`config.mk`:
```
export PLATFORM = asap7
export DESIGN_NAME = result_source_decoder_rv32i_flat
export DESIGN_NICKNAME = d
export VERILOG_FILES = /design/src/rtl/result_source_pkg.sv /design/src/rtl/result_source_decoder_rv32i_if.sv /design/src/rtl/result_source_decode_comb.sv /design/src/rtl/result_source_decoder_rv32i.sv /design/src/flat_wrapper.sv
export SDC_FILE = /design/constraint.sdc
export NUM_CORES = 1
export LEC_CHECK = 0
export BUFFER_PORTS_ARGS = -buffer_cell BUFx2_ASAP7_75t_R
export CAP_MARGIN = 10
export CORE_AREA = 2 2 6.1 6.3
export CORNER = BC
export DETAILED_ROUTE_END_ITERATION = 8
export DIE_AREA = 0 0 8.1 8.3
export GPL_ROUTABILITY_DRIVEN = 0
export MAX_ROUTING_LAYER = M5
export PLACE_DENSITY = 0.56
export SKIP_LAST_GASP = 1
export SYNTH_ARGS = -nofsm -noshare
export SYNTH_HDL_FRONTEND = slang
export SYNTH_HIERARCHICAL = 1
export SYNTH_MINIMUM_KEEP_SIZE = 0
export SYNTH_SLANG_ARGS = --single-unit
```
`constraint.sdc`:
```
# times in ps, capacitances in fF
create_clock -name clk -period 106 [get_ports clk]
set_clock_uncertainty 10 [all_clocks]
set_input_delay 5.3 -clock clk [delete_from_list [all_inputs] [get_ports clk]]
set_output_delay 5.3 -clock clk [all_outputs]
set_load 10 [all_outputs]
```
`src/rtl/result_source_pkg.sv`:
```
// rtl/result_source_pkg.sv - shared result-source encoding, types and helpers
package result_source_pkg;

    localparam int RS_W   = 2;
    localparam int RS_NUM = 1 << RS_W;

    typedef enum logic [RS_W-1:0] {
        RS_ALU  = 2'b00,
        RS_MEM  = 2'b01,
        RS_PC4  = 2'b10,
        RS_VMEM = 2'b11
    } result_source_e;

    // One-hot view of a select; bit n set when the select equals n
    function automatic logic [RS_NUM-1:0] to_onehot(input result_source_e rs);
        logic [RS_NUM-1:0] oh;
        oh = '0;
        oh[rs] = 1'b1;
        return oh;
    endfunction

endpackage

```
`src/rtl/result_source_decoder_rv32i_if.sv`:
```
// rtl/result_source_decoder_rv32i_if.sv - control-flag inputs and registered result-select outputs
interface result_source_decoder_rv32i_if;
    import result_source_pkg::*;

    logic                 en;
    logic                 flush;
    logic                 load;
    logic                 jump;
    logic                 i_jump;
    logic                 load_vector;
    logic                 f3_eq_0;
    logic [RS_W-1:0]      result_source;
    logic [RS_NUM-1:0]    result_onehot;
    logic                 illegal;

    // Decode stage side: drives control flags, observes the registered select
    modport master (
        output en, flush, load, jump, i_jump, load_vector, f3_eq_0,
        input  result_source, result_onehot, illegal
    );

    // Decoder side: consumes control flags, produces the registered select
    modport slave (
        input  en, flush, load, jump, i_jump, load_vector, f3_eq_0,
        output result_source, result_onehot, illegal
    );
endinterface

```
`src/rtl/result_source_decode_comb.sv`:
```
// rtl/result_source_decode_comb.sv - combinational priority decode of result source and illegal detect
module result_source_decode_comb
    import result_source_pkg::*;
(
    input  logic           load,
    input  logic           jump,
    input  logic           i_jump,
    input  logic           load_vector,
    input  logic           f3_eq_0,
    output result_source_e rs_next,
    output logic           illegal_next
);

    logic       jalr_ok;
    logic       jalr_bad;
    logic       jmp;
    logic [1:0] req_cnt;

    // JALR is only a jump when funct3 is zero; otherwise it is a malformed encoding
    always_comb begin
        jalr_ok  = i_jump & f3_eq_0;
        jalr_bad = i_jump & ~f3_eq_0;
        jmp      = jump | jalr_ok;
        req_cnt  = {1'b0, jmp} + {1'b0, load_vector} + {1'b0, load};
    end

    // Link value beats vector load beats scalar load; ALU is the fallback
    always_comb begin
        rs_next = RS_ALU;
        if (jmp) begin
            rs_next = RS_PC4;
        end else if (load_vector) begin
            rs_next = RS_VMEM;
        end else if (load) begin
            rs_next = RS_MEM;
        end
    end

    // Flag bad JALR funct3 or conflicting source requests from the main decoder
    always_comb begin
        illegal_next = jalr_bad | (req_cnt > 2'd1);
    end

endmodule

```
`src/rtl/result_source_decoder_rv32i.sv`:
```
// rtl/result_source_decoder_rv32i.sv - registered writeback result-source select with stall and flush
module result_source_decoder_rv32i
    import result_source_pkg::*;
(
    input  logic                          clk,
    input  logic                          rst_n,
    result_source_decoder_rv32i_if.slave  bus
);

    result_source_e    rs_next;
    logic              illegal_next;
    result_source_e    rs_q;
    logic [RS_NUM-1:0] onehot_q;
    logic              illegal_q;

    result_source_decode_comb u_decode (
        .load         (bus.load),
        .jump         (bus.jump),
        .i_jump       (bus.i_jump),
        .load_vector  (bus.load_vector),
        .f3_eq_0      (bus.f3_eq_0),
        .rs_next      (rs_next),
        .illegal_next (illegal_next)
    );

    // Pipeline register: reset and flush both insert an ALU bubble, en=0 holds
    always_ff @(posedge clk) begin
        if (!rst_n || bus.flush) begin
            rs_q      <= RS_ALU;
            onehot_q  <= to_onehot(RS_ALU);
            illegal_q <= 1'b0;
        end else if (bus.en) begin
            rs_q      <= rs_next;
            onehot_q  <= to_onehot(rs_next);
            illegal_q <= illegal_next;
        end
    end

    // One-hot is captured from the same next-state select so the two never diverge
    always_comb begin
        bus.result_source = rs_q;
        bus.result_onehot = onehot_q;
        bus.illegal       = illegal_q;
    end

endmodule

```
`src/flat_wrapper.sv`:
```
// flat-port wrapper written by rule: the top's interface ports become plain ports
module result_source_decoder_rv32i_flat import result_source_pkg::*;
  (clk, rst_n, bus_en, bus_flush, bus_load, bus_jump, bus_i_jump, bus_load_vector, bus_f3_eq_0, bus_result_source, bus_result_onehot, bus_illegal);
  result_source_decoder_rv32i_if bus_i ();
  input  logic clk;
  input  logic rst_n;
  input wire logic [$bits(bus_i.en)-1:0] bus_en;
  input wire logic [$bits(bus_i.flush)-1:0] bus_flush;
  input wire logic [$bits(bus_i.load)-1:0] bus_load;
  input wire logic [$bits(bus_i.jump)-1:0] bus_jump;
  input wire logic [$bits(bus_i.i_jump)-1:0] bus_i_jump;
  input wire logic [$bits(bus_i.load_vector)-1:0] bus_load_vector;
  input wire logic [$bits(bus_i.f3_eq_0)-1:0] bus_f3_eq_0;
  output wire logic [$bits(bus_i.result_source)-1:0] bus_result_source;
  output wire logic [$bits(bus_i.result_onehot)-1:0] bus_result_onehot;
  output wire logic [$bits(bus_i.illegal)-1:0] bus_illegal;
  assign bus_i.en = bus_en;
  assign bus_i.flush = bus_flush;
  assign bus_i.load = bus_load;
  assign bus_i.jump = bus_jump;
  assign bus_i.i_jump = bus_i_jump;
  assign bus_i.load_vector = bus_load_vector;
  assign bus_i.f3_eq_0 = bus_f3_eq_0;
  assign bus_result_source = bus_i.result_source;
  assign bus_result_onehot = bus_i.result_onehot;
  assign bus_illegal = bus_i.illegal;
  result_source_decoder_rv32i u_core (.clk(clk), .rst_n(rst_n), .bus(bus_i));
endmodule
```
`asap7_excerpts/config.mk`:
```
# Some lines of asap7/config.mk
# A value set with ?= is a default, which the design's own settings replace.
export DONT_USE_CELLS          = *x1p*_ASAP7* *xp*_ASAP7*
export DONT_USE_CELLS          += SDF* ICG*
export IO_PLACER_H             ?= M4
export IO_PLACER_V             ?= M5
export PLACE_DENSITY ?= 0.60
export MIN_ROUTING_LAYER       ?= M2
export MIN_CLK_ROUTING_LAYER   ?= M4
export MAX_ROUTING_LAYER       ?= M7
```
`asap7_excerpts/tech.lef`:
```
# Some lines of asap7/lef/asap7_tech_1x_201209.lef
LAYER M1
  TYPE ROUTING ;
  DIRECTION VERTICAL ;
  PITCH 0.036 ;
  WIDTH 0.018 ;
END M1
LAYER M2
  TYPE ROUTING ;
  DIRECTION HORIZONTAL ;
  WIDTH 0.018 ;
  PITCH 0.045 0.036 ;
END M2
LAYER M3
  TYPE ROUTING ;
  DIRECTION VERTICAL ;
  PITCH 0.036 ;
  WIDTH 0.018 ;
END M3
LAYER M4
  TYPE ROUTING ;
  DIRECTION HORIZONTAL ;
  PITCH 0.048 ;
  WIDTH 0.024 ;
END M4
LAYER M5
  TYPE ROUTING ;
  DIRECTION VERTICAL ;
  PITCH 0.048 ;
  WIDTH 0.024 ;
END M5
LAYER M6
  TYPE ROUTING ;
  DIRECTION HORIZONTAL ;
  PITCH 0.064 ;
  WIDTH 0.032 ;
END M6
LAYER M7
  TYPE ROUTING ;
  DIRECTION VERTICAL ;
  PITCH 0.064 ;
  WIDTH 0.032 ;
  TYPE ROUTING ;
  DIRECTION VERTICAL ;
END M7
# Some lines of asap7/lef/asap7sc7p5t_28_R_1x_220121a.lef
SITE asap7sc7p5t
  CLASS CORE ;
  SIZE 0.054 BY 0.270 ;
END asap7sc7p5t
```
`asap7_excerpts/setRC.tcl`:
```
# Some lines of asap7/setRC.tcl
# Resistance in kohm and capacitance in fF, per um of wire. Final timing uses extracted values instead.
set_layer_rc -layer M2 -resistance 4.62311E-02 -capacitance 1.84542E-01
set_layer_rc -layer M3 -resistance 3.63251E-02 -capacitance 1.53955E-01
set_layer_rc -layer M4 -resistance 2.03083E-02 -capacitance 1.89434E-01
set_layer_rc -layer M5 -resistance 1.93005E-02 -capacitance 1.71593E-01
set_layer_rc -layer M6 -resistance 1.18619E-02 -capacitance 1.76146E-01
set_layer_rc -layer M7 -resistance 1.25311E-02 -capacitance 1.47030E-01
set_wire_rc -signal -resistance 3.23151E-02 -capacitance 1.73323E-01
set_wire_rc -clock -resistance 5.13971E-02 -capacitance 1.44549E-01
```
`asap7_excerpts/cells.lib`:
```
/* Parts of the Liberty data used for synthesis and timing (excerpt, values as in the source).
   Cells: for some kinds of gate, the type with the most total area after synthesis (run 1). It also
   covers part of the worst setup path after layout (run 1). Some of that path's arcs have their
   delay table, with only the index points near the path's slews and loads. Units and nominal
   conditions, the same in each file, are given once. Everything else is left out. */
/* asap7/lib/NLDM/asap7sc7p5t_INVBUF_RVT_FF_nldm_220122.lib.gz */
library (asap7sc7p5t_INVBUF_RVT_FF_nldm_211120) {
  delay_model : table_lookup;
  capacitive_load_unit (1,ff);
  leakage_power_unit : "1pW";
  time_unit : "1ps";
  voltage_unit : "1V";
  input_threshold_pct_fall : 50;
  input_threshold_pct_rise : 50;
  nom_temperature : 0;
  nom_voltage : 0.77;
  output_threshold_pct_fall : 50;
  output_threshold_pct_rise : 50;
  slew_lower_threshold_pct_fall : 10;
  slew_lower_threshold_pct_rise : 10;
  slew_upper_threshold_pct_fall : 90;
  slew_upper_threshold_pct_rise : 90;
  operating_conditions (PVT_0P77V_0C) {
    process : 1;
    temperature : 0;
    voltage : 0.77;
  }
  lu_table_template (delay_template_7x7_x1) {
    variable_1 : input_net_transition;
    variable_2 : total_output_net_capacitance;
  }
  cell (BUFx6f_ASAP7_75t_R) {
    area : 0.1458;
    pin (Y) {
      direction : output;
      function : "A";
      max_capacitance : 184.32;
      timing () {
        related_pin : "A";
        timing_sense : positive_unate;
        timing_type : combinational;
        cell_rise (delay_template_7x7_x1) {
          index_1 ("10, 20");
          index_2 ("5.76, 11.52, 23.04");
          values ( \
            "14.4453, 17.3573, 22.7503", \
            "17.0001, 19.9247, 25.3504" \
          );
        }
      }
    }
    pin (A) {
      direction : input;
      capacitance : 1.33316;
      rise_capacitance : 1.33316;
      fall_capacitance : 1.32962;
    }
  }
  cell (INVx1_ASAP7_75t_R) {
    area : 0.04374;
    leakage_power () {
      value : 32.6162;
    }
    pin (Y) {
      direction : output;
      function : "!A";
      max_capacitance : 46.08;
      timing () {
        related_pin : "A";
        timing_sense : negative_unate;
        timing_type : combinational;
        cell_rise (delay_template_7x7_x1) {
          index_1 ("5, 10, 20, 40");
          index_2 ("0.72, 1.44, 2.88");
          values ( \
            "5.14806, 7.10554, 10.9386", \
            "6.61307, 8.77241, 12.5882", \
            "8.68634, 11.5546, 16.0743", \
            "11.5826, 15.3862, 21.4407" \
          );
        }
      }
    }
    pin (A) {
      direction : input;
      capacitance : 0.683716;
      rise_capacitance : 0.683678;
      fall_capacitance : 0.683716;
    }
  }
}
/* asap7/lib/NLDM/asap7sc7p5t_SIMPLE_RVT_FF_nldm_211120.lib.gz */
library (asap7sc7p5t_SIMPLE_RVT_FF_nldm_250407) {
  cell (NAND2x1_ASAP7_75t_R) {
    area : 0.08748;
    cell_leakage_power : 73.0228;
    leakage_power () {
      value : 73.0228;
    }
    pin (Y) {
      direction : output;
      function : "(!A) + (!B)";
      max_capacitance : 46.08;
    }
    pin (A) {
      direction : input;
      capacitance : 1.07898;
      rise_capacitance : 1.07898;
      fall_capacitance : 1.04531;
    }
    pin (B) {
      direction : input;
      capacitance : 1.08055;
      rise_capacitance : 1.07894;
      fall_capacitance : 1.08055;
    }
  }
}
/* asap7/lib/NLDM/asap7sc7p5t_SEQ_RVT_FF_nldm_220123.lib */
library (asap7sc7p5t_SEQ_RVT_FF_nldm_220123) {
  lu_table_template (delay_template_7x7) {
    variable_1 : input_net_transition;
    variable_2 : total_output_net_capacitance;
  }
  cell (DFFHQNx1_ASAP7_75t_R) {
    area : 0.2916;
    leakage_power () {
      value : 150.698;
    }
    pin (QN) {
      direction : output;
      function : "IQN";
      max_capacitance : 46.08;
      timing () {
        related_pin : "CLK";
        timing_sense : non_unate;
        timing_type : rising_edge;
        cell_fall (delay_template_7x7) {
          index_1 ("5, 10, 20");
          index_2 ("1.44, 2.88");
          values ( \
            "35.789, 41.5655", \
            "37.3171, 43.095", \
            "40.0331, 45.8049" \
          );
        }
      }
    }
    pin (CLK) {
      direction : input;
      capacitance : 0.52201;
      rise_capacitance : 0.517449;
      fall_capacitance : 0.52201;
    }
    pin (D) {
      direction : input;
      capacitance : 0.62135;
      rise_capacitance : 0.62135;
      fall_capacitance : 0.619256;
    }
    ff (IQN,IQNN) {
      clocked_on : "CLK";
      next_state : "!D";
    }
  }
}
```
Word-level counts from Yosys, hierarchy flattened:

Index checks and enable logic that the tools add are counted.

* mux-type cells: 5
* reductions and logical operators: 3
* $add $sub $neg: 2
* bitwise operators: 5
* $lt $le $gt $ge: 3

Operators by type and width (number)
* 2-to-1 mux 2 bit: 2
* less-than comparator 2 x 3 -> 1 bit (second input constant): 1
* adder 1 x 1 -> 2 bit: 1
* adder 2 x 1 -> 2 bit: 1
* AND 1 bit: 2
* demux 1 bit (select 2 bit): 1
* greater-or-equal comparator 2 x 1 -> 1 bit (second input constant): 1
* greater-than comparator 2 x 1 -> 1 bit (second input constant): 1
* 2-to-1 mux 1 bit: 2
* bitwise OR 1 bit: 2
* logical AND 1 bit: 1
* logical NOT 1 bit: 1
* logical OR 1 bit: 1
* inverter 1 bit: 1

* logic and storage cells: 21
* bits in registers: 7
* bits of input ports: 9
* output and inout port bits: 7

Logic depth before layout (Yosys ltp):

Gate-level depths: netlist (run 1).

* depth after elaboration: 7
* gate-level depth with buffers: 5
* depth with buffers taken out: 5

Modules after synthesis:

Netlist (run 1), hierarchy kept.

By module, submodules not included
* result_source_decoder_rv32i: cells each 38, area each 4.520 um2, times used 1, sequential area each 2.041 um2
* result_source_decode_comb: cells each 8, area each 0.744 um2, times used 1, sequential area each 0.000 um2

Worst setup path after synthesis (run 1):

OpenSTA, ideal clock, no wires.

* path kind: register to register
* start point: register, netlist name u_core/bus.result_onehot[3]
* end point: register u_core.onehot_q[3] (netlist: u_core/bus.result_onehot[3])
* arrival time: 100.3 ps
* stages on the path, launching flop included: 4
* period minus slack after synthesis: 125.2 ps
* buffers on the path: 0
* slack: -19.2 ps
* data required time: 81.1 ps
* setup time: 14.9 ps
* cell sequence: DFFHQNx1 > INVx1 > AO21x1 > AND2x4

RTL lines
* end signal: assignment: line result_source_decoder_rv32i.sv:30 `onehot_q <= to_onehot(RS_ALU);`
* end signal: assignment: line result_source_decoder_rv32i.sv:34 `onehot_q <= to_onehot(rs_next);`
* end: declaration: line result_source_decoder_rv32i.sv:13 `logic [RS_NUM-1:0] onehot_q;`

Worst setup path after layout (run 1):

* start point: register u_core.onehot_q[1] (netlist: u_core/bus.result_onehot[1])
* end point: output bus_result_onehot[1]

RTL lines
* end: declaration: line flat_wrapper.sv:15 `output wire logic [$bits(bus_i.result_onehot)-1:0] bus_result_onehot;`

No word-level cell between the ends.

Use of the excerpt's cells after synthesis (run 1):

Instances and area
* DFFHQNx1: number 7, total area 2.041 um2
* INVx1: number 13, total area 0.569 um2
* NAND2x1: number 5, total area 0.437 um2
* BUFx6f: number 1, total area 0.146 um2
* types not in the excerpt (11): number 20, total area 2.070 um2
* all cells: number 46, total area 5.263 um2

Cell delays on the worst setup path of the routed design (run 1):

Loads are pin plus wire capacitance. Wire resistance can move a delay away from a plain table lookup.

* path kind: register to output
* clock arrival at the launching flip-flop: 27.1 ps

Arc by arc
* DFFHQNx1: timing arc CLK -> QN, edges rise -> fall, input wire delay 0.0 ps, slew at the input 11.2 ps, load 1.54 fF, arc delay 38.0 ps
* INVx1: timing arc A -> Y, edges fall -> rise, input wire delay 0.1 ps, slew at the input 18.0 ps, load 1.41 fF, arc delay 10.8 ps
* BUFx6f: timing arc A -> Y, edges rise -> rise, input wire delay 0.1 ps, slew at the input 13.2 ps, load 10.16 fF, arc delay 17.0 ps

* arrival time: 94.2 ps
* data required time: 90.7 ps
* slack: -3.5 ps

==> flow_metrics.tcl, run 1 <==
set metrics [dict create \
    p_leak_nw 6.02 \
    hold_slack_ps 3.36 \
    pin_count 16 \
    fmax_mhz 9130 \
    final-hold-violation-count 0 \
    vias_per_cell 4.00 \
    syn_area_um2 5.26 \
    h-tree-depth 1 \
    synth_top_area_cell "DFFHQNx1" \
    layout_commonest_cell "BUFx2" \
    antenna_left 0 \
    vias 412 \
    rr_worst_depth 4 \
    rows 15 \
    clock-sinks 7 \
    clock_tree.buffer_depth 2 \
    hold_class "input port to flip-flop" \
    slew_headroom_pct 92.2 \
    dp_hpwl_um 87.8 \
    setup_viol 8 \
    cp-end-kind "output port" \
    synth_top_area_share_pct 38.8 \
    grt_pass1_vias 428 \
    maxCapViolations 0 \
    route.detailed.drc 0 \
    routed_wl_um 103 \
    failed_checks "negative setup slack" \
    root_buffer "BUFx2" \
    first_pass_iters 2 \
    die_x_um 8.10 \
    power_density_nw_per_um2 30200 \
    clk_latency_ps 27 \
    synth-seq-area-share_pct 38.8 \
    postSynthCellCount 46 \
    hold_depth 4 \
    arrival_ps 94 \
    track_usage_pct 2.86 \
    syn_to_final_growth_pct 64.8 \
    numCtsBuffers 3 \
    cp_max_fo 2 \
    fin_ws_ps -3.50 \
    ys_ff_latch 7 \
    post-place-ws_ps -16.5 \
    tightest_slew_ps 24.9 \
    yosys-top-cells-area "DFFHQNx1 39%, INVx1 11%, NAND2x1 8.3%" \
    avgRoutedWirePerCell_um 1.00 \
    port_buffers 15 \
    cts.clk_slew.worst_paths_ps 11 \
    cts_tree "done" \
    dieArea_um2 67.2 \
    core-area_um2 16.2 \
    initial_core_util_pct 32.5 \
    cp-start-kind "flip-flop" \
    grt_overflow 0 \
    ir_drop_mv 7.17 \
    grt_pass1_wl_um 177 \
    fillerInstances 93 \
    finalCritPeriodShare_pct 103 \
    grt_max_degree 10 \
    path_class "flip-flop to output port" \
    yosysUniqueCellTypes 15 \
    rsz0062_at_grt "true" \
    most-common-layout-cells "15 x BUFx2, 10 x INVx1, 7 x BUFx6f, 7 x DFFHQNx1, 6 x BUFx3" \
    slew_viol_final 0 \
    required_ps 91 \
    num_antenna_cells 0 \
    post-route-min-period_ps 110 \
    drive_gt1_share_pct 58.9 \
    drtIter0Drc 17 \
    syn_nets 55 \
    final_nets 83 \
    fp.dieH_um 8.30 \
    fin_total_pwr_mw 0.262 \
    status "complete, but fails checks" \
    yosysWarnings 34 \
    avgSynthCellArea_um2 0.114 \
]
[cell type report]
| class | count | area (µm²) | share of cell area [%] |
|---|---|---|---|
| Multi-Input combinational cell | 25 | 2.51 | 28.9 |
| Tap cell | 30 | 0.875 | 10.1 |
| Timing Repair Buffer | 24 | 2.35 | 27.1 |
| Inverter | 13 | 0.612 | 7.06 |
| Clock buffer | 4 | 0.292 | 3.36 |
| Sequential cell | 7 | 2.04 | 23.5 |
[per-layer routing]
layer | part of all wire, % | vias up | track usage, % | wire length (µm)
M1 | - | 195 | - | -
M2 | 40 | 189 | 4.00 | 41
M3 | 37 | 20 | 3.16 | 38
M4 | 14 | 8 | 1.86 | 14
M5 | 8.7 | 0 | 2.12 | 9
M6 | 0 | 0 | - | 0
M7 | 0 | - | - | 0
[cells in the mapped netlist (all sizes together)]
| cell | n |
|---|---|
| AO21 | 2 |
| AND2 | 3 |
| MAJ | 1 |
| OA211 | 3 |
| OA22 | 1 |
| NAND2 | 5 |
| BUF | 1 |
| DFFHQN | 7 |
| INV | 13 |
| OA21 | 3 |
| OR2 | 1 |
| AND3 | 3 |
| AOI21 | 1 |
| NOR2 | 2 |
[kinds of logic after synthesis]
group	Yosys count	synth area share (%)
AO/OA/AOI/OAI	10	20.8
adder cells (fa/ha/maj)	1	2.49
buffers and inverters	14	13.6
flip-flops	7	38.8
AND/OR/NAND/NOR	14	24.4
[power breakdown]
| part | total, mW | switching [mW] | internal [mW] | leakage [nW] |
|---|---|---|---|---|
| clock network | 0.0879 | 0.0382 | 0.0497 | 0.174 |
| logic | 0.0678 | 0.0342 | 0.0336 | 4.73 |
| registers | 0.106 | 0.00186 | 0.104 | 1.11 |
| total | 0.262 | 0.0742 | 0.187 | 6.02 |
[worst max-delay path, stage by stage, from the launching register on]
cell,delay [ps]
DFFHQNx1,38
INVx1,11
BUFx6f,17
[stage by stage]
stage | instances | TNS, ps | area, µm² | util, %
floorplan | 46 | -6.33 | 5.31 | -
global placement | 92 | -71.2 | 7.30 | 45.1
detailed placement | 92 | -73.3 | 7.30 | 45.1
CTS | 102 | -15.3 | 8.59 | 53.1
global route | 103 | -40.9 | 8.68 | 53.6
finish | 103 | -14.4 | 8.68 | 53.6
[registers in the layout, summed over array words and instances, names as in the netlist]
register,count
u_core/bus.result_onehot,4
u_core/bus.illegal,1
u_core/bus.result_source,2
[worst paths after layout]
check	startpoint	end	slack (ps)
setup reg to reg	u_core/bus.illegal$_SDFFE_PP0P_	u_core/bus.illegal$_SDFFE_PP0P_	-1
hold reg to reg	u_core/bus.result_onehot[0]$_SDFFE_PP1P_	u_core/bus.result_onehot[0]$_SDFFE_PP1P_	35
setup / recovery	u_core/bus.result_onehot[1]$_SDFFE_PP0P_	bus_result_onehot[1]	-4
hold / removal	bus_flush	u_core/bus.result_onehot[1]$_SDFFE_PP0P_	3
[repair_timing]
action                                  in CTS  in global routing
setup buffers                                3                  1
gates resized for setup                     21                  0
endpoints found under the setup margin       7                  7
hold buffers                                 3                  0
endpoints found under the hold margin        4                  0
Power figures use the tool's default switching activity.
==> inputs of run 2 (changes only) <==
Settings changed: ABC_AREA set to 1, CORE_AREA 2 2 6.1 6.3 to not set, CORE_MARGIN set to 2, CORE_UTILIZATION set to 35, DIE_AREA 0 0 8.1 8.3 to not set, PLACE_DENSITY 0.56 to 0.58.
==> run 2 against run 1 <==
The run still ends with negative setup slack unresolved. Sequential share of layout area shrank 5.3 points. Global-route usage grew 0.11 points. Register-to-register slack better by 9.8 ps. Cell count up 19%. Clock-buffer cell count unchanged. Combinational power is 40% higher. Maximum frequency fell by 2.0%.
==> flow_metrics.tcl, run 2 <==
set metrics [dict create \
    track_usage_pct 2.96 \
    post-route-min-period_ps 112 \
    num_antenna_cells 0 \
    port_buffers 15 \
    path_class "flip-flop to output port" \
    fp.dieH_um 8.55 \
    p_comb_share_pct 32.8 \
    switching_share_pct 32.9 \
    synthTopCellsByCount "12 x INVx1, 8 x NAND2x2, 7 x DFFHQNx1, 7 x NAND2x1, 5 x NOR2x1" \
    netSwitchingPower_mw 0.0951 \
    synth_comb_area_leader "simple AND/OR/NAND/NOR gates" \
    cp_top_family "flip-flops" \
    most-common-layout-cells "15 x BUFx2, 12 x BUFx3, 9 x NAND2x2" \
    clock_tree.buffer_depth 2 \
    syn_area_um2 7.25 \
    syn_to_final_growth_pct 54.3 \
    synthAdderAreaFrac_pct 0 \
    arrival_ps 96 \
    root_buffer "BUFx2" \
    yosysWarnings 34 \
    slew_viol_final 0 \
    numCtsBuffers 3 \
    cp-end-kind "output port" \
    drtIter0Drc 0 \
    endpoint "bus_illegal" \
    vias 523 \
    yosysUniqueCellTypes 18 \
    pin_count 16 \
    post-route-util_pct 57.8 \
    vias_per_cell 4.25 \
    cp_num_cells 2 \
    cp_num_buf_inv 2 \
    regArea_um2 2.04 \
    syn_nets 67 \
    grt_max_degree 10 \
    setup_viol 7 \
    cp-start-kind "flip-flop" \
    fin_ws_ps -5.70 \
    first_pass_iters 1 \
    rr_startpoint "u_core/bus.result_source[1]$_SDFFE_PP0P_" \
    fmax_mhz 8950 \
    tightest_slew_ps 52.5 \
    ys_ff_latch 7 \
    p_int_mw 0.194 \
    cp_max_fo 2 \
    yosys-top-cells-area "DFFHQNx1 28%, NAND2x2 16%, NAND2x1 8.5%" \
    largest_reg_flops 4 \
    ir_drop_mv 7.34 \
    die_x_um 8.55 \
    h-tree-depth 1 \
    reg2reg_slack_ps 9 \
    dp_hpwl_um 106 \
    m2_length_um 45 \
    fillerInstances 115 \
    initial_core_util_pct 37.4 \
    final_cell_area_um2 11.2 \
    slew_headroom_pct 83.6 \
    crit_chain "INVx1 -> BUFx6f" \
    antenna_left 0 \
    crit_start "u_core/bus.illegal$_SDFFE_PP0P_" \
    maxCapViolations 0 \
    grt_pass1_wl_um 210 \
    synth_top_area_share_pct 28.2 \
    layout_commonest_cell "BUFx2" \
    hold_class "input port to flip-flop" \
    clock-sinks 7 \
    route.detailed.drc 0 \
    rr_worst_depth 4 \
    synthMostInstantiatedCell "INVx1" \
    synth_top_area_cell "DFFHQNx1" \
    multi_input_area_um2 4.14 \
    rows 16 \
    dieArea_um2 73.1 \
    m3WireLength_um 47 \
    routed_wl_um 118 \
    final_cells 123 \
    pwr-share-clk_pct 30.5 \
    synth-seq-area-share_pct 28.2 \
    seqPwrFrac_pct 36.7 \
    cts_tree "done" \
    failed_checks "negative setup slack" \
    power_density_nw_per_um2 25800 \
    yosys.area_share.simple_pct 46.5 \
    core-area_um2 19.4 \
    grt_pass1_vias 519 \
    drive_gt1_share_pct 63.7 \
    cp_slowest_cell "DFFHQNx1" \
    async_reset_ff_share_pct 0 \
    max_stage_delay_ps 39 \
    synth_compound_area_share_pct 9.86 \
    rr_endpoint "u_core/bus.result_source[1]$_SDFFE_PP0P_" \
    post-place-ws_ps -16.0 \
    placed_area_um2 9.75 \
    avgSynthCellArea_um2 0.125 \
    required_ps 91 \
    cts.clk_slew.worst_paths_ps 12 \
    grt_overflow 0 \
    final-hold-violation-count 0 \
    final_nets 101 \
    avgRoutedWirePerCell_um 0.959 \
    post-place-cells 111 \
    synth_xor_area_share_pct 0 \
    ys.flop_type "DFFHQNx1" \
    wl_m4_um 14 \
    postSynthCellCount 58 \
    clk_latency_ps 27 \
    finalCritPeriodShare_pct 105 \
    rsz0062_at_grt "true" \
    status "complete, but fails checks" \
    p_leak_nw 7.75 \
]
==> run 2: changes by cell type after synthesis, sizes merged, moves of 2 or more <==
cell	delta
OA21	-2
AO21	-2
AOI21	+2
INV	+3
NAND2	+10
AND3	-3
NOR2	+6
NAND3	+2
OA211	-3
==> run 2: cell families after synthesis <==
logic type / Yosys count
and+or+nand+nor: 28
buffers and inverters: 17
AOI/OAI and AO/OA: 6
DFF: 7
==> run 2: worst min-delay path, cell delays in order <==
cell	delay [ps]
BUFx2	10
BUFx2	14
NAND2x2	13
AOI21x1	7
==> run 2: area by class of cell <==
cell class	instances	area share [%]
multi-input cells	34	37.0
repair buffers	30	25.4
flip-flops and latches	7	18.3
inverters	16	8.34
well taps	32	8.34
clock buffers	4	2.61
==> run 2: power groups by stage <==
stage / Clock (mW) / Sequential [mW] / Combinational (mW)
floorplan: 0 / 0.109 / 0.0632
global placement: 0 / 0.109 / 0.0840
detailed placement: 0 / 0.109 / 0.0844
CTS: 0.0889 / 0.106 / 0.0953
global route: 0.0916 / 0.106 / 0.0985
finish: 0.0880 / 0.106 / 0.0948
==> run 2: layer usage <==
| metal | GRT usage (%) | vias up | part of all wire (%) |
|---|---|---|---|
| M4 | 1.62 | 7 | 12 |
| M5 | 2.13 | 0 | 8.5 |
| M2 | 4.17 | 266 | 38 |
| M7 | - | - | 0 |
| M6 | - | 0 | 0 |
| M3 | 3.54 | 18 | 40 |
| M1 | - | 232 | - |
==> run 2: repair_timing <==
action / 4_1_cts / 5_1_grt
gates cloned: 0 / 0
hold buffers: 3 / 0
setup buffers: 5 / 0
hold endpoints to repair: 7 / 0
setup endpoints to repair: 7 / 7
resized for setup: 19 / 1
==> run 2: per-stage QoR <==
step                      hold slack (ps)  setup TNS, ps  power [mW]
after floorplan                      2.57              0       0.172
after detailed placement             20.2          -64.1       0.194
after CTS                            2.18          -22.6       0.290
after global routing                 3.80          -44.4       0.296
final                                2.73          -17.5       0.289
after global placement               19.5          -60.0       0.193
==> run 2: how the worst min path moves through the flow <==
stage               slack (ps)                                  endpoint  cells after the start       startpoint
floorplan                    3  u_core/bus.result_onehot[1]$_SDFFE_PP0P_                      2            rst_n
global placement            20           u_core/bus.illegal$_SDFFE_PP0P_                      3        bus_flush
detailed placement          20           u_core/bus.illegal$_SDFFE_PP0P_                      3        bus_flush
CTS                          2  u_core/bus.result_source[1]$_SDFFE_PP0P_                      5  bus_load_vector
global route                 4  u_core/bus.result_onehot[1]$_SDFFE_PP0P_                      4            rst_n
finish                       3  u_core/bus.result_onehot[3]$_SDFFE_PP0P_                      4            rst_n
==> inputs of run 3 (changes only) <==
Settings changed: CORE_MARGIN 2 to 2.5, RECOVER_POWER set to 100.
==> run 3 against run 2 <==
The flow still finishes with violations (negative setup slack). Die area grew 25%. Wire length is 17% higher. Sequential share of layout area shrank 0.40 points. Clock-buffer cell count unchanged. Sequential cell count stayed put. Via count down 0.38%. Worst hold slack worse by 0.55 ps. Design area grew 2.2%. Utilization rose by 1.3 points. Critical path depth unchanged. Combinational power increased by 2.5%.
==> flow_metrics.tcl, run 3 (synthesis gave the netlist of run 2 again) <==
set metrics [dict create \
    status "complete, but fails checks" \
    failed_checks "negative setup slack" \
    grt_pass1_vias 519 \
    dp_hpwl_um 112 \
    drtIter0Drc 0 \
    finalCritPeriodShare_pct 104 \
    routed_wl_um 138 \
    power_density_nw_per_um2 25600 \
    cp-start-kind "flip-flop" \
    cts.clk_slew.worst_paths_ps 12 \
    grt_pass1_wl_um 225 \
    arrival_ps 95 \
    tightest_slew_ps 53.7 \
    rsz0062_at_grt "true" \
    fp.dieH_um 9.55 \
    core-area_um2 19.4 \
    numCtsBuffers 3 \
    m2_length_um 46 \
    most-common-layout-cells "16 x BUFx2, 12 x BUFx3, 9 x NAND2x2" \
    fillerInstances 112 \
    max_stage_delay_ps 38 \
    dieArea_um2 91.2 \
    largest_reg_flops 4 \
    rows 16 \
    die_x_um 9.55 \
    p_leak_nw 8.19 \
    avgRoutedWirePerCell_um 1.10 \
    ir_drop_mv 7.53 \
    fin_ws_ps -4.02 \
    cp_max_fo 2 \
    cp_top_family "flip-flops" \
    antenna_left 0 \
    required_ps 91 \
    m3WireLength_um 56 \
    placed_area_um2 9.72 \
    pin_count 16 \
    grt_overflow 0 \
    maxCapViolations 0 \
    syn_to_final_growth_pct 57.8 \
    hold_class "input port to flip-flop" \
    cp_num_buf_inv 2 \
    port_buffers 15 \
    wl_m4_um 20 \
    final_nets 103 \
    drive_gt1_share_pct 64.5 \
    vias_per_cell 4.17 \
    final-hold-violation-count 0 \
    layout_commonest_cell "BUFx2" \
    cp_slowest_cell "DFFHQNx1" \
    cp-end-kind "output port" \
    route.detailed.drc 0 \
    clock-sinks 7 \
    post-route-min-period_ps 110 \
    first_pass_iters 1 \
    root_buffer "BUFx2" \
    clk_latency_ps 28 \
    slew_headroom_pct 83.2 \
    grt_max_degree 10 \
    initial_core_util_pct 37.4 \
    path_class "flip-flop to output port" \
    clock_tree.buffer_depth 2 \
    cts_tree "done" \
    crit_chain "INVx1 -> BUFx6f" \
    fmax_mhz 9090 \
    h-tree-depth 1 \
    slew_viol_final 0 \
    final_cell_area_um2 11.4 \
    vias 521 \
    num_antenna_cells 0 \
    fin_total_pwr_mw 0.293 \
    setup_viol 7 \
    track_usage_pct 2.67 \
]
==> run 3: cell types whose count changed in the layout (fill, tap and decap cells not counted) <==
cell	previous run	this run
BUFx4f	1	0
BUFx2	15	16
BUFx6f	6	8
==> run 3: area by class of cell <==
class	count	area [µm²]	area share, %
timing repair buffer	32	3.09	27.0
multi-input combinational	34	4.14	36.2
tap	32	0.933	8.16
sequential	7	2.04	17.9
clock buffer	4	0.292	2.55
inverter	16	0.933	8.16
==> run 3: worst register-to-register path, stage delays in order, from the launching register on <==
cell      delay (ps)
DFFHQNx1          38
INVx2              9
BUFx3             13
BUFx3             11
NAND2x1            7
AOI21x1            8
==> run 3: metal layers <==
layer / track usage (%) / share of wire (%) / up-vias
M6: - / 0 / 0
M1: - / - / 236
M4: 1.77 / 14 / 10
M3: 3.18 / 41 / 19
M7: - / 0 / -
M5: 2.11 / 10 / 0
M2: 3.35 / 33 / 256
==> run 3: final timing paths <==
path	end	cells after the start	slack [ps]	start
worst min-delay path	u_core/bus.result_source[0]$_SDFFE_PP0P_	4	2	rst_n
worst max-delay path	bus_result_onehot[2]	2	-4	u_core/bus.result_onehot[2]$_SDFFE_PP0P_
worst min register to register	u_core/bus.result_onehot[3]$_SDFFE_PP0P_	4	49	u_core/bus.result_onehot[3]$_SDFFE_PP0P_
worst max register to register	u_core/bus.result_onehot[1]$_SDFFE_PP0P_	5	2	u_core/bus.result_onehot[1]$_SDFFE_PP0P_
==> run 3: what timing repair did <==
| action | 4_1_cts | 5_1_grt |
|---|---|---|
| setup buffers | 7 | 1 |
| hold endpoints to repair | 7 | 0 |
| gates resized for setup | 21 | 0 |
| hold buffers | 3 | 0 |
| setup endpoints to repair | 7 | 7 |
| gates cloned | 0 | 0 |
==> run 3: metrics by stage <==
step / instances / setup slack [ps] / util, % / hold slack (ps) / setup TNS (ps)
finish: 125 / -4.02 / 59.0 / 2.18 / -17.5
global placement: 110 / -15.4 / 50.2 / 19.6 / -67.3
floorplan: 58 / 1.55 / - / 2.57 / 0
detailed placement: 110 / -16.7 / 50.2 / 19.6 / -70.7
CTS: 124 / -4.69 / 58.7 / 2.16 / -17.9
global route: 125 / -8.32 / 59.0 / 3.14 / -47.1
==> run 3: power breakdown <==
group / total [mW] / internal, mW / leakage, nW / switching [mW]
registers: 0.106 / 0.104 / 1.11 / 0.00186
clock network: 0.0901 / 0.0498 / 0.174 / 0.0403
logic: 0.0972 / 0.0417 / 6.90 / 0.0555
total: 0.293 / 0.195 / 8.19 / 0.0977
